## src/rtl/serial_sub_pkg.sv

```systemverilog
// Shared definitions for the bit-serial subtractor controller:
// FSM state encoding and the default operand width.
package serial_sub_pkg;

  localparam int DEFAULT_WIDTH = 8;

  typedef enum logic [1:0] {
    IDLE = 2'd0,
    RUN  = 2'd1,
    DONE = 2'd2
  } state_e;

endpackage

```

## src/rtl/serial_sub_ctrl_cell.sv

```systemverilog
// One-bit full subtractor: d = x - y - bin, bout = borrow out.
// This is the only arithmetic in the subtractor block.
module sub1_cell (
  input  logic x,
  input  logic y,
  input  logic bin,
  output logic d,
  output logic bout
);

  assign d    = x ^ y ^ bin;
  assign bout = (~(x ^ y) & bin) | (~x & y);

endmodule

```

## src/rtl/serial_sub_ctrl.sv

```systemverilog
// Bit-serial subtractor: computes a-b mod 2^WIDTH, LSB first, one bit per clock
// through a single shared sub1_cell. Optional zero flag: SERIAL_SUB_ZERO_FLAG_EN.
module serial_sub_ctrl
  import serial_sub_pkg::*;
#(
  parameter int WIDTH = DEFAULT_WIDTH
) (
  input  logic             clk,
  input  logic             rst_n,
  input  logic             start,
  input  logic [WIDTH-1:0] a,
  input  logic [WIDTH-1:0] b,
  output logic             busy,
  output logic             done,
  output logic [WIDTH-1:0] diff,
  output logic             borrow
`ifdef SERIAL_SUB_ZERO_FLAG_EN
  ,
  output logic             zero
`endif
);

  localparam int CNT_W = (WIDTH > 1) ? $clog2(WIDTH) : 1;
  localparam logic [CNT_W-1:0] LAST_CNT = CNT_W'(WIDTH - 1);

  state_e             state_r;
  state_e             state_nxt_s;
  logic [WIDTH-1:0]   a_sh_r;
  logic [WIDTH-1:0]   b_sh_r;
  logic [CNT_W-1:0]   cnt_r;
  logic               bflop_r;
  logic               busy_r;
  logic               done_r;
  logic [WIDTH-1:0]   diff_r;
  logic               borrow_r;
  logic               load_s;
  logic               step_s;
  logic               finish_s;
  logic               cell_d_s;
  logic               cell_bout_s;
  logic [WIDTH-1:0]   res_fin_s;

  sub1_cell u_cell (
    .x    (a_sh_r[0]),
    .y    (b_sh_r[0]),
    .bin  (bflop_r),
    .d    (cell_d_s),
    .bout (cell_bout_s)
  );

  // Next-state and datapath control decode
  always_comb begin
    state_nxt_s = state_r;
    load_s      = 1'b0;
    step_s      = 1'b0;
    finish_s    = 1'b0;
    case (state_r)
      IDLE: begin
        if (start) begin
          state_nxt_s = RUN;
          load_s      = 1'b1;
        end else begin
          state_nxt_s = IDLE;
        end
      end
      RUN: begin
        step_s = 1'b1;
        if (cnt_r == LAST_CNT) begin
          state_nxt_s = DONE;
          finish_s    = 1'b1;
        end else begin
          state_nxt_s = RUN;
        end
      end
      DONE: begin
        state_nxt_s = IDLE;
      end
      default: begin
        state_nxt_s = IDLE;
      end
    endcase
  end

  // FSM state register
  always_ff @(posedge clk or negedge rst_n) begin
    if (!rst_n) begin
      state_r <= IDLE;
    end else begin
      state_r <= state_nxt_s;
    end
  end

  // Operand shift registers, bit counter and running borrow
  always_ff @(posedge clk or negedge rst_n) begin
    if (!rst_n) begin
      a_sh_r  <= {WIDTH{1'b0}};
      b_sh_r  <= {WIDTH{1'b0}};
      cnt_r   <= {CNT_W{1'b0}};
      bflop_r <= 1'b0;
    end else if (load_s) begin
      a_sh_r  <= a;
      b_sh_r  <= b;
      cnt_r   <= {CNT_W{1'b0}};
      bflop_r <= 1'b0;
    end else if (step_s) begin
      a_sh_r  <= a_sh_r >> 1;
      b_sh_r  <= b_sh_r >> 1;
      bflop_r <= cell_bout_s;
      // Counter parks at the last bit instead of wrapping.
      if (!finish_s) begin
        cnt_r <= cnt_r + CNT_W'(1);
      end
    end
  end

  // Partial result: the low WIDTH-1 bits accumulate here, the final bit comes
  // straight from the cell on the completing edge.
  generate
    if (WIDTH == 1) begin : g_res_w1
      assign res_fin_s = cell_d_s;
    end else begin : g_res_wn
      logic [WIDTH-2:0] res_sh_r;

      assign res_fin_s = {cell_d_s, res_sh_r};

      // Result shift register, filled from the MSB side
      always_ff @(posedge clk or negedge rst_n) begin
        if (!rst_n) begin
          res_sh_r <= {(WIDTH-1){1'b0}};
        end else if (load_s) begin
          res_sh_r <= {(WIDTH-1){1'b0}};
        end else if (step_s) begin
          res_sh_r <= res_fin_s[WIDTH-1:1];
        end
      end
    end
  endgenerate

  // Registered status and result outputs; result updates only on completion
  always_ff @(posedge clk or negedge rst_n) begin
    if (!rst_n) begin
      busy_r   <= 1'b0;
      done_r   <= 1'b0;
      diff_r   <= {WIDTH{1'b0}};
      borrow_r <= 1'b0;
    end else begin
      busy_r <= (state_nxt_s == RUN);
      done_r <= (state_nxt_s == DONE);
      if (finish_s) begin
        diff_r   <= res_fin_s;
        borrow_r <= cell_bout_s;
      end
    end
  end

`ifdef SERIAL_SUB_ZERO_FLAG_EN
  logic zero_r;

  // Zero flag tracks diff and is captured on the same edge
  always_ff @(posedge clk or negedge rst_n) begin
    if (!rst_n) begin
      zero_r <= 1'b0;
    end else if (finish_s) begin
      zero_r <= (res_fin_s == {WIDTH{1'b0}});
    end
  end

  assign zero = zero_r;
`endif

  assign busy   = busy_r;
  assign done   = done_r;
  assign diff   = diff_r;
  assign borrow = borrow_r;

endmodule

```

## config.mk

```make
export PLATFORM = asap7
export DESIGN_NAME = serial_sub_ctrl
export DESIGN_NICKNAME = d
export VERILOG_FILES = /design/src/rtl/serial_sub_pkg.sv /design/src/rtl/serial_sub_ctrl_cell.sv /design/src/rtl/serial_sub_ctrl.sv
export SDC_FILE = /design/constraint.sdc
export NUM_CORES = 1
export LEC_CHECK = 0
export BUFFER_PORTS_ARGS = -buffer_cell BUFx2_ASAP7_75t_R
export CORE_ASPECT_RATIO = 1.25
export CORE_UTILIZATION = 58
export CORNER = BC
export DETAILED_ROUTE_END_ITERATION = 8
export PLACE_DENSITY = 0.87
export SYNTH_ARGS = -nofsm -noshare
export SYNTH_HDL_FRONTEND = slang
export SYNTH_HIERARCHICAL = 1
export SYNTH_MINIMUM_KEEP_SIZE = 0
export SYNTH_SLANG_ARGS = --single-unit
```

## constraint.sdc

```tcl
# times in ps, capacitances in fF
create_clock -name clk -period 310 [get_ports clk]
set_input_delay 62 -clock clk [delete_from_list [all_inputs] [get_ports clk]]
set_output_delay 62 -clock clk [all_outputs]
set_load 2 [all_outputs]
```

## asap7_excerpts/config.mk

```make
# Excerpt of asap7/config.mk
# A value set with ?= is a default, which the design's own settings replace.
export DONT_USE_CELLS          = *x1p*_ASAP7* *xp*_ASAP7*
export DONT_USE_CELLS          += SDF* ICG*
export PLACE_DENSITY ?= 0.60
export MIN_ROUTING_LAYER       ?= M2
export MIN_CLK_ROUTING_LAYER   ?= M4
export MAX_ROUTING_LAYER       ?= M7
```

## asap7_excerpts/tech.lef

```lef
# Excerpt of asap7/lef/asap7_tech_1x_201209.lef
LAYER M2
  TYPE ROUTING ;
  DIRECTION HORIZONTAL ;
  WIDTH 0.018 ;
  PITCH 0.045 0.036 ;
END M2
LAYER M3
  TYPE ROUTING ;
  DIRECTION VERTICAL ;
  PITCH 0.036 ;
  WIDTH 0.018 ;
END M3
LAYER M4
  TYPE ROUTING ;
  DIRECTION HORIZONTAL ;
  PITCH 0.048 ;
  WIDTH 0.024 ;
END M4
LAYER M5
  TYPE ROUTING ;
  DIRECTION VERTICAL ;
  PITCH 0.048 ;
  WIDTH 0.024 ;
END M5
LAYER M6
  TYPE ROUTING ;
  DIRECTION HORIZONTAL ;
  PITCH 0.064 ;
  WIDTH 0.032 ;
END M6
LAYER M7
  TYPE ROUTING ;
  DIRECTION VERTICAL ;
  PITCH 0.064 ;
  WIDTH 0.032 ;
  TYPE ROUTING ;
  DIRECTION VERTICAL ;
END M7
# Excerpt of asap7/lef/asap7sc7p5t_28_R_1x_220121a.lef
SITE asap7sc7p5t
  CLASS CORE ;
  SIZE 0.054 BY 0.270 ;
END asap7sc7p5t
```

## asap7_excerpts/setRC.tcl

```tcl
# Excerpt of asap7/setRC.tcl
# Resistance in kohm and capacitance in fF, per um of wire. Final timing uses extracted values instead.
set_layer_rc -layer M2 -resistance 4.62311E-02 -capacitance 1.84542E-01
set_layer_rc -layer M3 -resistance 3.63251E-02 -capacitance 1.53955E-01
set_layer_rc -layer M4 -resistance 2.03083E-02 -capacitance 1.89434E-01
set_layer_rc -layer M5 -resistance 1.93005E-02 -capacitance 1.71593E-01
set_layer_rc -layer M6 -resistance 1.18619E-02 -capacitance 1.76146E-01
set_layer_rc -layer M7 -resistance 1.25311E-02 -capacitance 1.47030E-01
set_wire_rc -signal -resistance 3.23151E-02 -capacitance 1.73323E-01
set_wire_rc -clock -resistance 5.13971E-02 -capacitance 1.44549E-01
```

## asap7_excerpts/cells.lib

```liberty
/* Excerpt of the cell library that the flow read, with its values unchanged. It holds, for a
   selection of cell families, the type with the most instances after synthesis of the first run.
   Some cells of the worst setup path after layout of the first run are included. Some of that
   path's arcs have their delay table, with only the index points near the path's slews and loads.
   All files have the units and conditions of the first. Other cells, attributes and tables are
   omitted. */
/* asap7/lib/NLDM/asap7sc7p5t_INVBUF_RVT_FF_nldm_220122.lib.gz */
library (asap7sc7p5t_INVBUF_RVT_FF_nldm_211120) {
  delay_model : table_lookup;
  capacitive_load_unit (1,ff);
  leakage_power_unit : "1pW";
  time_unit : "1ps";
  voltage_unit : "1V";
  nom_temperature : 0;
  nom_voltage : 0.77;
  operating_conditions (PVT_0P77V_0C) {
    process : 1;
    temperature : 0;
    voltage : 0.77;
  }
  lu_table_template (delay_template_7x7_x1) {
    variable_1 : input_net_transition;
    variable_2 : total_output_net_capacitance;
  }
  cell (BUFx2_ASAP7_75t_R) {
    area : 0.0729;
    pin (Y) {
      direction : output;
      function : "A";
      max_capacitance : 92.16;
      timing () {
        related_pin : "A";
        timing_sense : positive_unate;
        timing_type : combinational;
        cell_fall (delay_template_7x7_x1) {
          index_1 ("40, 80");
          index_2 ("1.44, 2.88");
          values ( \
            "22.9131, 25.2633", \
            "29.5341, 32.0679" \
          );
        }
      }
    }
    pin (A) {
      direction : input;
      capacitance : 0.577042;
    }
  }
  cell (BUFx3_ASAP7_75t_R) {
    area : 0.08748;
    pin (Y) {
      direction : output;
      function : "A";
      max_capacitance : 92.16;
      timing () {
        related_pin : "A";
        timing_sense : positive_unate;
        timing_type : combinational;
        cell_rise (delay_template_7x7_x1) {
          index_1 ("10, 20");
          index_2 ("11.52, 23.04");
          values ( \
            "22.9715, 33.2555", \
            "25.6585, 35.9459" \
          );
        }
      }
    }
    pin (A) {
      direction : input;
      capacitance : 0.693513;
    }
  }
  cell (INVx1_ASAP7_75t_R) {
    area : 0.04374;
    leakage_power () {
      value : 32.6162;
    }
    pin (Y) {
      direction : output;
      function : "!A";
      max_capacitance : 46.08;
    }
    pin (A) {
      direction : input;
      capacitance : 0.683716;
    }
  }
  cell (INVx2_ASAP7_75t_R) {
    area : 0.05832;
    pin (Y) {
      direction : output;
      function : "!A";
      max_capacitance : 92.16;
      timing () {
        related_pin : "A";
        timing_sense : negative_unate;
        timing_type : combinational;
        cell_fall (delay_template_7x7_x1) {
          index_1 ("20, 40, 80, 160");
          index_2 ("11.52, 23.04");
          values ( \
            "21.0103, 34.3626", \
            "26.9845, 40.8532", \
            "35.3561, 52.8341", \
            "45.5245, 69.041" \
          );
        }
      }
    }
    pin (A) {
      direction : input;
      capacitance : 1.32045;
    }
  }
}
/* asap7/lib/NLDM/asap7sc7p5t_OA_RVT_FF_nldm_211120.lib.gz */
library (asap7sc7p5t_OA_RVT_FF_nldm_211120) {
  cell (OA21x2_ASAP7_75t_R) {
    area : 0.10206;
    leakage_power () {
      value : 118.393;
    }
    pin (Y) {
      direction : output;
      function : "(A1 * B) + (A2 * B)";
      max_capacitance : 92.16;
    }
    pin (A1) {
      direction : input;
      capacitance : 0.618357;
    }
    pin (A2) {
      direction : input;
      capacitance : 0.64849;
    }
    pin (B) {
      direction : input;
      capacitance : 0.636321;
    }
  }
}
/* asap7/lib/NLDM/asap7sc7p5t_SEQ_RVT_FF_nldm_220123.lib */
library (asap7sc7p5t_SEQ_RVT_FF_nldm_220123) {
  lu_table_template (delay_template_7x7) {
    variable_1 : input_net_transition;
    variable_2 : total_output_net_capacitance;
  }
  cell (DFFASRHQNx1_ASAP7_75t_R) {
    area : 0.37908;
    leakage_power () {
      value : 190.671;
    }
    pin (QN) {
      direction : output;
      function : "IQN";
      max_capacitance : 46.08;
      timing () {
        related_pin : "CLK";
        timing_sense : non_unate;
        timing_type : rising_edge;
        cell_rise (delay_template_7x7) {
          index_1 ("10, 20, 40");
          index_2 ("0.72, 1.44, 2.88");
          values ( \
            "38.459, 42.001, 47.8334", \
            "41.1668, 44.7092, 50.5411", \
            "45.1073, 48.6359, 54.4694" \
          );
        }
      }
    }
    pin (CLK) {
      direction : input;
      capacitance : 0.503152;
    }
    pin (D) {
      direction : input;
      capacitance : 0.623429;
    }
    pin (RESETN) {
      direction : input;
      capacitance : 0.802909;
    }
    pin (SETN) {
      direction : input;
      capacitance : 1.16446;
    }
    ff (IQN,IQNN) {
      clear : "!SETN";
      clocked_on : "CLK";
      next_state : "!D";
      preset : "!RESETN";
    }
  }
}
```

[Yosys cells after proc, flatten, opt, wreduce, memory -nomap -nowiden]
Index checks and enable logic that the tools add are counted.
Word-level totals
  bits in registers: 40
  latch bits: 0
  RAM bits: 0
  memory bits (read-only): 0
  input port bits: 19
  output and inout bits: 11
  memories kept: 0
Cells by class
  $add $sub $neg: 1
  $mul: 0
  divide/modulo/power cells: 0
  magnitude comparators: 0
  equal/unequal tests: 5
  shifts and indexed selects: 0
  multiplexer cells: 19
  bitwise gates (word level): 7
  reductions and logical operators: 3
Operators by type and width (count)
  two-way mux 8 bit: 4
  two-way mux 7 bit: 2
  two-way mux 3 bit: 3
  two-way mux 1 bit: 8
  == test 2 x 1 -> 1 bit (second input constant): 2
  one-hot mux 2 bit (2 select lines): 1
  adder 3 x 1 -> 3 bit (second input constant): 1
  == test 3 bit (second input constant): 1
  AND 1 bit: 2
  == test 2 bit (second input constant): 1
  logical NOT 2 bit: 1
  two-way mux 2 bit: 1
  inequality test 2 bit (second input constant): 1
  NOT 1 bit: 2
  AND reduction 2 bit: 1
  nonzero test 2 bit: 1
  XOR 1 bit: 2
  bitwise OR 1 bit: 1

[Depth between registers and ports, before layout]
Gate-level depths: netlist of the first run.
  depth after elaboration: 6
  depth in mapped cells: 6
  gate-level depth less buffers: 6

[Cells and area by module]
Netlist of the first run, hierarchy kept.
By module, submodules not included
  serial_sub_ctrl: instances 1, cells an instance 186, area each 28.183 µm²
  sub1_cell: instances 1, cells an instance 3, area each 0.350 µm²

[Worst setup path after synthesis of the first run]
OpenSTA, ideal clock, no wires.
  path kind: flip-flop to output port
  from: reg done_r, in the netlist done
  to: out done
  data arrival time: 94.3 ps
  path slack: 153.7 ps
  stages on the path, launching flop included: 3
  path through: DFFASRHQNx1 > INVx3 > BUFx2
RTL lines
  from (decl): RTL line serial_sub_ctrl.sv:33  | logic done_r;
  from (signal assigned): RTL line serial_sub_ctrl.sv:148  | done_r <= (state_nxt_s == DONE);
  to (decl): RTL line serial_sub_ctrl.sv:14  | output logic done,
No word-level cell between the ends.

[Final worst setup path of the first run]
  from: reg busy_r, in the netlist busy
  to: out busy
RTL lines
  from (decl): RTL line serial_sub_ctrl.sv:32  | logic busy_r;
  from (signal assigned): RTL line serial_sub_ctrl.sv:147  | busy_r <= (state_nxt_s == RUN);
  to (decl): RTL line serial_sub_ctrl.sv:13  | output logic busy,
No word-level cell between the ends.

[The excerpt's cells in the synthesized netlist of the first run]
Cells by type
  DFFASRHQNx1: count 38, total area 14.405 µm²
  INVx1: count 31, total area 1.356 µm²
  OA21x2: count 16, total area 1.633 µm²
  BUFx2: count 7, total area 0.510 µm²
  BUFx3: count 5, total area 0.437 µm²
  INVx2: count 1, total area 0.058 µm²
  types not in the excerpt (21): count 91, total area 10.133 µm²
  total: count 189, total area 28.533 µm²

[Slew, load and delay along the final worst setup path of the first run]
Extracted parasitics: loads include the wires, and delays are computed at the effective capacitance, not at the whole load.
Launch
  path kind: flip-flop to output port
  clock arrival at the launching flip-flop: 39.0 ps
Arcs
  DFFASRHQNx1: timing arc CLK to QN, transitions rise to rise, wire delay to the input 0.0 ps, slew at the input 25.3 ps, load capacitance 0.72 fF, cell delay 42.2 ps
  BUFx3: timing arc A to Y, transitions rise to rise, wire delay to the input 0.0 ps, slew at the input 13.1 ps, load capacitance 17.86 fF, cell delay 28.4 ps
  INVx2: timing arc A to Y, transitions rise to fall, wire delay to the input 1.7 ps, slew at the input 41.3 ps, load capacitance 13.83 fF, cell delay 29.3 ps
  BUFx2: timing arc A to Y, transitions fall to fall, wire delay to the input 1.3 ps, slew at the input 43.5 ps, load capacitance 2.14 fF, cell delay 24.6 ps
End of the path
  data arrival time: 166.8 ps
  data required time: 248.0 ps
  path slack: 81.2 ps

==> impl_metrics.py, run 1 <==
metrics = {
    "cts": {
        "cts-root-buf": "BUFx2",
        "cts.htree.levels": 2,
        "cts_sinks": 38,
        "numCtsBuffers": 5,
        "postCtsHoldBufs": 0,
        "clk_latency_ps": 40,
        "postCtsSetupRepairBufs": 0,
        "clk_pin_slew_ps": 25,
        "cts_tree": "done",
        "cts.repair.resized": 0,
        "clock_path_buffers": 2,
    },
    "layout": {
        "ff_latch_area_um2": 14.4,
        "num_antenna_cells": 0,
        "multi_input_area_um2": 11.4,
        "drive_above_1_share_pct": 26.2,
        "utilization_pct": 71.5,
        "n_fill_cell": 265,
        "areaGrowthSynthToFinish_pct": 17.6,
        "layout.nets": 271,
        "fin_area_um2": 33.6,
    },
    "worst_setup_path": {
        "critPathMaxFanout": 21,
        "r2r_slack_ps": 131,
        "crit_type": "flop to output pin",
        "arrival_ps": 167,
        "required_ps": 248,
        "critical_path.cell_chain": "BUFx3, INVx2, BUFx2",
        "critPathMaxStageDelay_ps": 42,
        "worstSetupEndpointType": "output pin",
        "crit_slowest_cell": "DFFASRHQNx1",
        "worstSetupStartpointType": "flop",
        "r2r.worst_path.cells": 4,
    },
    "sta": {
        "finalMaxSlewViolations": 0,
        "finalSetupViolCount": 0,
        "maxSlewHeadroom_pct": 62.0,
        "skew_ps": 3.39,
        "rsz0062_at_grt": "false",
        "fin_crit_ps": 229,
        "hold_violations": 0,
        "fin_setup_tns_ps": 0,
        "fmax_mhz": 4370,
        "tightestPinTransition_ps": 122,
        "fin_crit_sh_pct": 73.8,
        "postLayoutSetupSlackWorst_ps": 81.2,
    },
    "power_and_ir_drop": {
        "ir_drop_v": 0.00479,
        "p_leak_uw": 0.0134,
        "cellPowerDensity_mw_per_mm2": 25100,
    },
    "routing": {
        "ant_nets": 0,
        "drc_errors": 0,
        "num_vias": 1933,
        "drt-wirelength-per-cell_um": 1.56,
        "routed_wl_um": 480,
        "vias_per_cell": 6.28,
        "first_iter_violations": 75,
        "dr.pass1.iters": 4,
    },
    "floorplan": {
        "io_pins": 30,
        "die_width_um": 8.27,
        "dieHeight_um": 9.84,
        "row_count": 28,
        "die_area_um2": 81.4,
        "start_util_pct": 60.8,
        "core_area_um2": 46.9,
    },
    "place": {
        "placed_area_um2": 33.0,
        "dp_hpwl_um": 332,
        "place_congestion": 0.491,
        "place_worst_setup_slack_ps": 123,
        "io_buffers": 29,
    },
    "hold_path": {
        "hold_depth": 2,
        "holdCritPathClass": "input pin to flop",
    },
    "job": {
        "maxCapViolCount": 0,
    },
    "logic_synthesis": {
        "yosysSeqAreaShare_pct": 50.5,
        "syn_avg_cell_area_um2": 0.151,
        "synth_area_um2": 28.5,
        "ys_ff_latch": 38,
        "ys_types": 27,
        "netlist_instances": 189,
        "yosys_warnings": 33,
    },
    "global_route": {
        "grt_usage_pct": 7.77,
        "overflow": 0,
        "first_global_vias": 1848,
        "grt_max_degree": 39,
        "grt_first_pass_wirelength_um": 805,
    },
    "outcome": {
        "status": "finished, final reports clean",
    },
}
[critical path, delay by kind of cell, from the launching register on]
kind / cells / cell delay (ps)
buffers and inverters: 3 / 82
DFF: 1 / 42
[power by group]
group	leakage (uW)	switching (uW)	internal, uW	total, uW
sequential	0.00424	71.3	289	361
clock	0.000353	60.3	31.7	92.0
combinational	0.00882	213	176	389
total	0.0134	344	497	841
[flip-flops by register name (all words and copies together), names as in the netlist]
name / cells
done: 1
borrow: 1
bflop_r: 1
cnt_r: 3
diff: 8
a_sh_r: 8
b_sh_r: 8
g_res_wn.res_sh_r: 7
busy: 1
[cells by family after synthesis]
family                   Yosys count  share of synthesized area (%)
flip-flops                        38                           50.5
AO/OA/AOI/OAI                     54                           23.4
buffers and inverters             48                           9.56
AND/OR/NAND/NOR                   46                           15.1
other                              1                          0.153
adder cells (fa/ha/maj)            1                          0.715
XOR/XNOR                           1                          0.562
[cell usage after synthesis (all sizes together)]
cell type	n	area [um2]
DFFASRHQN	38	14.4
INV	35	1.63
AND3	16	1.40
OA21	16	1.63
NOR2	15	1.31
AO221	14	2.04
BUF	13	1.09
AND4	9	0.919
AOI21	7	0.816
OAI22	6	0.875
AO32	5	0.583
AND2	2	0.175
AO21	2	0.204
OAI21	2	0.233
AOI211	1	0.175
FA	1	0.204
NAND2	1	0.146
NOR3	1	0.160
OA211	1	0.117
OR3	1	0.0875
OR5	1	0.117
TIEHI	1	0.0437
XOR2	1	0.160
[per-stage QoR]
stage	total power, uW	std cells	hold slack, ps
finish	841	308	35.4
global route	869	308	34.0
CTS	843	308	34.9
detailed placement	754	300	38.5
global placement	746	300	38.6
floorplan	696	226	37.3
[layout by cell type, fill, tap and decap left out]
| cell | netlist | routed |
|---|---|---|
| DFFASRHQNx1 | 38 | 38 |
| AO32x1 | 5 | 5 |
| BUFx3 | 5 | 2 |
| OR3x1 | 1 | 1 |
| TIEHIx1 | 1 | 38 |
| OR5x1 | 1 | 1 |
| OA211x2 | 1 | 1 |
| AOI211x1 | 1 | 1 |
| FAx1 | 1 | 1 |
| NOR3x1 | 1 | 1 |
| INVx3 | 3 | 4 |
| OAI21x1 | 2 | 2 |
| NAND2x2 | 1 | 1 |
| AOI21x1 | 7 | 7 |
| OA21x2 | 16 | 16 |
| INVx2 | 1 | 1 |
| OAI22x1 | 6 | 6 |
| XOR2x2 | 1 | 1 |
| INVx1 | 31 | 31 |
| AO21x2 | 2 | 2 |
| NOR2x1 | 15 | 15 |
| AND2x2 | 2 | 2 |
| AND3x1 | 16 | 16 |
| AO221x1 | 14 | 14 |
| BUFx2 | 7 | 36 |
| AND4x1 | 9 | 9 |
[worst paths after layout]
check / endpoint / start
worst max-delay path: busy / busy$_DFF_PN0_
worst min-delay path: a_sh_r[7]$_DFFE_PN0P_ / a[7]
worst max register to register: b_sh_r[0]$_DFFE_PN0P_ / busy$_DFF_PN0_
worst min register to register: g_res_wn.res_sh_r[0]$_DFFE_PN0P_ / g_res_wn.res_sh_r[0]$_DFFE_PN0P_
max in group asynchronous: diff[7]$_DFFE_PN0P_ / rst_n
min in group asynchronous: diff[2]$_DFFE_PN0P_ / rst_n
[routing by layer]
layer / wire length, um / vias to the layer above / track usage, %
M7: 0 / - / 0
M6: 0 / 0 / 0
M5: 25 / 0 / 3.93
M4: 49 / 27 / 2.73
M3: 243 / 117 / 15.0
M2: 161 / 1049 / 16.6
M1: - / 740 / -
[layout make-up]
class / count / share of cell area [%]
clock inverter: 1 / 0.217
sequential: 38 / 42.9
multi-input combinational: 102 / 33.8
tie: 38 / 4.95
clock buffer: 7 / 1.52
timing repair buffer: 31 / 6.82
inverter: 35 / 4.87
tap: 56 / 4.87
(Power assumes the default switching activity.)
==> run 2, diff against run 1 <==
--- a/config.mk
+++ b/config.mk
@@ -7,10 +7,10 @@
 export LEC_CHECK = 0
 export BUFFER_PORTS_ARGS = -buffer_cell BUFx2_ASAP7_75t_R
 export CORE_ASPECT_RATIO = 1.25
-export CORE_UTILIZATION = 58
+export CORE_UTILIZATION = 57
 export CORNER = BC
 export DETAILED_ROUTE_END_ITERATION = 8
-export PLACE_DENSITY = 0.87
+export PLACE_DENSITY = 0.85
 export SYNTH_ARGS = -nofsm -noshare
 export SYNTH_HDL_FRONTEND = slang
 export SYNTH_HIERARCHICAL = 1
==> constraint.sdc (replaced) <==
# times in ps, capacitances in fF
create_clock -name clk -period 240 [get_ports clk]
set_input_delay 48 -clock clk [delete_from_list [all_inputs] [get_ports clk]]
set_output_delay 48 -clock clk [all_outputs]
set_load 2 [all_outputs]
==> impl_metrics.py, run 2 (synthesized netlist as in run 1, its figures left out) <==
metrics = {
    "cts": {
        "postCtsHoldBufs": 0,
        "numCtsBuffers": 5,
        "cts.repair.resized": 0,
        "postCtsSetupRepairBufs": 0,
        "clk_pin_slew_ps": 24,
        "cts-root-buf": "BUFx2",
        "clk_latency_ps": 38,
        "cts_sinks": 38,
        "cts_tree": "done",
        "cts.htree.levels": 2,
        "clock_path_buffers": 2,
    },
    "sta": {
        "skew_ps": 3.65,
        "fmax_mhz": 5360,
        "finalMaxSlewViolations": 0,
        "rsz0062_at_grt": "false",
        "fin_setup_tns_ps": 0,
        "maxSlewHeadroom_pct": 60.4,
        "fin_crit_sh_pct": 77.8,
        "finalSetupViolCount": 0,
        "hold_violations": 0,
        "tightestPinTransition_ps": 127,
        "fin_crit_ps": 187,
    },
    "floorplan": {
        "die_width_um": 8.33,
        "core_area_um2": 49.0,
        "dieHeight_um": 9.91,
        "start_util_pct": 58.2,
        "die_area_um2": 82.5,
        "io_pins": 30,
        "row_count": 29,
    },
    "layout": {
        "areaGrowthSynthToFinish_pct": 18.8,
        "drive_above_1_share_pct": 26.2,
        "layout_common_cells": "38 x DFFASRHQNx1, 38 x TIEHIx1, 35 x BUFx2, 31 x INVx1",
        "layout.nets": 271,
        "num_antenna_cells": 0,
        "fin_area_um2": 33.9,
        "layoutNonFillerInstCount": 310,
    },
    "routing": {
        "routed_wl_um": 486,
        "drc_errors": 0,
        "vias_per_cell": 6.38,
        "ant_nets": 0,
        "first_iter_violations": 106,
        "dr.pass1.iters": 4,
        "num_vias": 1978,
        "drt-wirelength-per-cell_um": 1.57,
    },
    "power_and_ir_drop": {
        "ir_drop_v": 0.00801,
        "p_leak_uw": 0.0137,
        "p_total_uw": 1120,
        "cellPowerDensity_mw_per_mm2": 33200,
    },
    "worst_setup_path": {
        "critical_path.cell_chain": "INVx2, BUFx2",
        "required_ps": 192,
        "crit_type": "flop to output pin",
        "arrival_ps": 139,
        "critPathMaxStageDelay_ps": 48,
        "worstSetupStartpointType": "flop",
        "crit_buf_inv": 2,
        "crit_family": "buffers and inverters",
        "worstSetupEndpointType": "output pin",
        "crit_slowest_cell": "DFFASRHQNx1",
        "critPathMaxFanout": 16,
    },
    "place": {
        "dp_hpwl_um": 338,
        "placed_area_um2": 33.0,
        "io_buffers": 29,
        "place_congestion": 0.489,
        "placed_cells": 302,
    },
    "global_route": {
        "grt_max_degree": 39,
        "grt_first_pass_wirelength_um": 811,
        "overflow": 0,
        "first_global_vias": 1842,
        "grt_usage_pct": 7.73,
    },
    "job": {
        "maxCapViolCount": 0,
    },
    "outcome": {
        "status": "finished, final reports clean",
    },
    "hold_path": {
        "holdCritPathClass": "input pin to flop",
    },
}
run 2: changes by cell type in the layout (fill, tap and decap cells not counted), sizes merged:
cell	delta
INV	-1
BUF	+1
run 2: layout make-up:
class	count	area [um2]
well taps	58	1.69
clock buffers	8	0.846
flip-flops and latches	38	14.4
inverters	35	1.63
repair buffers	31	2.29
tie cells	38	1.66
multi-input cells	102	11.4
fillers	257	15.2
run 2: path summary, 6_finish.rpt:
kind                       cells after the start               endpoint                 from  slack, ps
min in group asynchronous                      1  a_sh_r[3]$_DFFE_PN0P_                rst_n         24
setup reg to reg                               3  b_sh_r[6]$_DFFE_PN0P_       done$_DFF_PN0_         65
max in group asynchronous                      1  a_sh_r[5]$_DFFE_PN0P_                rst_n        184
hold / removal                                 2  a_sh_r[7]$_DFFE_PN0P_                 a[7]         23
setup / recovery                               2                   busy       busy$_DFF_PN0_         53
hold reg to reg                                1    diff[6]$_DFFE_PN0P_  diff[6]$_DFFE_PN0P_         40
run 2: per-stage QoR:
step / worst slack [ps] / util [%] / hold slack [ps]
after floorplan: 89.8 / - / 31.1
after global placement: 68.5 / 67.4 / 38.7
after detailed placement: 65.2 / 67.4 / 39.1
after CTS: 52.9 / 69.1 / 22.8
after global routing: 47.9 / 69.1 / 21.0
final: 53.4 / 69.1 / 23.1
run 2: layer usage:
layer,track usage [%],vias to the layer above,routed length (um)
M7,0,-,0
M6,0,0,0
M5,3.62,0,23
M4,2.15,29,53
M3,14.8,136,246
M2,17.7,1073,162
M1,-,740,-
run 2: where the power goes:
| part | switching [uW] | leakage, uW | internal, uW | total (uW) |
|---|---|---|---|---|
| clock | 75.8 | 0.000641 | 80.0 | 156 |
| sequential | 93.5 | 0.00424 | 374 | 467 |
| combinational | 274 | 0.00882 | 227 | 501 |
==> run 3, diff against run 2 <==
==> constraint.sdc (replaced) <==
# times in ps, capacitances in fF
create_clock -name clk -period 185 [get_ports clk]
set_input_delay 37 -clock clk [delete_from_list [all_inputs] [get_ports clk]]
set_output_delay 37 -clock clk [all_outputs]
set_load 2 [all_outputs]
==> impl_metrics.py, run 3 (synthesized netlist as in run 1, its figures left out) <==
metrics = {
    "outcome": {
        "status": "finished, final reports clean",
    },
    "worst_setup_path": {
        "critical_path.cell_chain": "INVx3, BUFx3, BUFx2",
        "required_ps": 148,
        "worstSetupStartpointType": "flop",
        "critPathMaxFanout": 7,
        "critPathMaxStageDelay_ps": 52,
        "r2r_slack_ps": 17,
        "arrival_ps": 136,
        "crit_type": "flop to output pin",
        "crit_slowest_cell": "DFFASRHQNx1",
        "worstSetupEndpointType": "output pin",
    },
    "place": {
        "dp_hpwl_um": 347,
        "placed_area_um2": 33.5,
        "place_congestion": 0.487,
        "place_worst_setup_slack_ps": 29.9,
        "io_buffers": 29,
    },
    "hold_path": {
        "holdCritPathClass": "input pin to flop",
    },
    "sta": {
        "tightestPinTransition_ps": 121,
        "fmax_mhz": 5790,
        "rsz0062_at_grt": "false",
        "fin_crit_ps": 173,
        "maxSlewHeadroom_pct": 62.1,
        "fin_crit_sh_pct": 93.4,
        "hold_violations": 0,
        "skew_ps": 3.32,
        "postLayoutSetupSlackWorst_ps": 12.3,
        "finalMaxSlewViolations": 0,
        "whs_ps": 10.6,
        "finalSetupViolCount": 0,
        "fin_setup_tns_ps": 0,
    },
    "power_and_ir_drop": {
        "p_total_uw": 1490,
        "ir_drop_v": 0.00913,
        "p_leak_uw": 0.0144,
        "cellPowerDensity_mw_per_mm2": 43100,
    },
    "routing": {
        "vias_per_cell": 6.35,
        "num_vias": 2007,
        "dr.pass1.iters": 4,
        "routed_wl_um": 489,
        "ant_nets": 0,
        "drt-wirelength-per-cell_um": 1.55,
        "drc_errors": 0,
        "first_iter_violations": 98,
    },
    "cts": {
        "cts.htree.levels": 2,
        "cts_sinks": 38,
        "cts_tree": "done",
        "clock_path_buffers": 2,
        "clk_latency_ps": 38,
        "cts-root-buf": "BUFx2",
        "clk_pin_slew_ps": 24,
        "numCtsBuffers": 5,
    },
    "global_route": {
        "grt_usage_pct": 7.96,
        "first_global_vias": 1876,
        "grt_first_pass_wirelength_um": 833,
        "grt_busiest_layer": "M2",
        "m4_usage_pct": 2.71,
        "grt_use_m2_pct": 17.7,
        "overflow": 0,
        "m3_usage_pct": 15.7,
        "grt_max_degree": 39,
    },
    "layout": {
        "n_fill_cell": 262,
        "fin_area_um2": 34.6,
        "layout_common_cells": "38 x DFFASRHQNx1, 38 x TIEHIx1, 34 x BUFx2, 31 x INVx1",
        "areaGrowthSynthToFinish_pct": 21.2,
        "drive_above_1_share_pct": 27.9,
        "layout.nets": 277,
        "num_antenna_cells": 0,
    },
    "floorplan": {
        "io_pins": 30,
        "dieHeight_um": 9.91,
        "row_count": 29,
        "core_area_um2": 49.0,
        "start_util_pct": 58.2,
        "die_area_um2": 82.5,
        "die_width_um": 8.33,
    },
    "job": {
        "maxCapViolCount": 0,
    },
}
run 3: changes by cell type in the layout (fill, tap and decap cells not counted):
cell / previous run / this run
BUFx12: 1 / 0
BUFx2: 35 / 34
BUFx3: 2 / 6
BUFx6f: 0 / 2
BUFx8: 1 / 3
INVx2: 1 / 0
INVx3: 3 / 4
run 3: through the flow:
step	instances	utilization [%]
2_1_floorplan	226	-
3_3_place_gp	306	68.3
3_5_place_dp	306	68.3
4_1_cts	315	70.3
5_1_grt	316	70.5
6_report	316	70.5
run 3: path summary, 6_finish.rpt:
path | startpoint | endpoint | depth (start not counted)
max | busy$_DFF_PN0_ | busy | 3
min | a[7] | a_sh_r[7]$_DFFE_PN0P_ | 2
max reg2reg | done$_DFF_PN0_ | b_sh_r[1]$_DFFE_PN0P_ | 4
min reg2reg | diff[6]$_DFFE_PN0P_ | diff[6]$_DFFE_PN0P_ | 1
max in group asynchronous | rst_n | busy$_DFF_PN0_ | 1
min in group asynchronous | rst_n | a_sh_r[3]$_DFFE_PN0P_ | 1
run 3: what timing repair did:
| action | 4_1_cts | 5_1_grt |
|---|---|---|
| endpoints found under the setup margin | 1 | 2 |
| cloned | 0 | 0 |
| gates resized for setup | 1 | 0 |
| setup buffers | 1 | 2 |
| hold buffers | 0 | 0 |
run 3: layer usage:
layer  vias to the layer above  share of wire (%)  wire (um)
M1                         752                  -          -
M2                        1091                 33        159
M3                         137                 51        247
M4                          27                 12         58
M5                           0                4.7         23
M6                           0                  0          0
M7                           -                  0          0
run 3: power breakdown:
part | leakage, uW | switching (uW) | internal, uW | total [uW]
Combinational | 0.00953 | 361 | 315 | 676
Sequential | 0.00424 | 121 | 485 | 606
Clock | 0.000674 | 98.0 | 109 | 207
run 3: area by class of cell:
class / instances / area (um2) / area share, %
tie: 38 / 1.66 / 4.81
timing repair buffer: 37 / 2.93 / 8.47
tap: 58 / 1.69 / 4.89
clock buffer: 8 / 0.889 / 2.57
sequential: 38 / 14.4 / 41.7
multi-input combinational: 102 / 11.4 / 32.8
inverter: 35 / 1.65 / 4.76
run 3: critical path: cells and delay by family (launching register included):
| family | cells | cell delay (ps) |
|---|---|---|
| flip-flops | 1 | 52 |
| buffers and inverters | 3 | 45 |
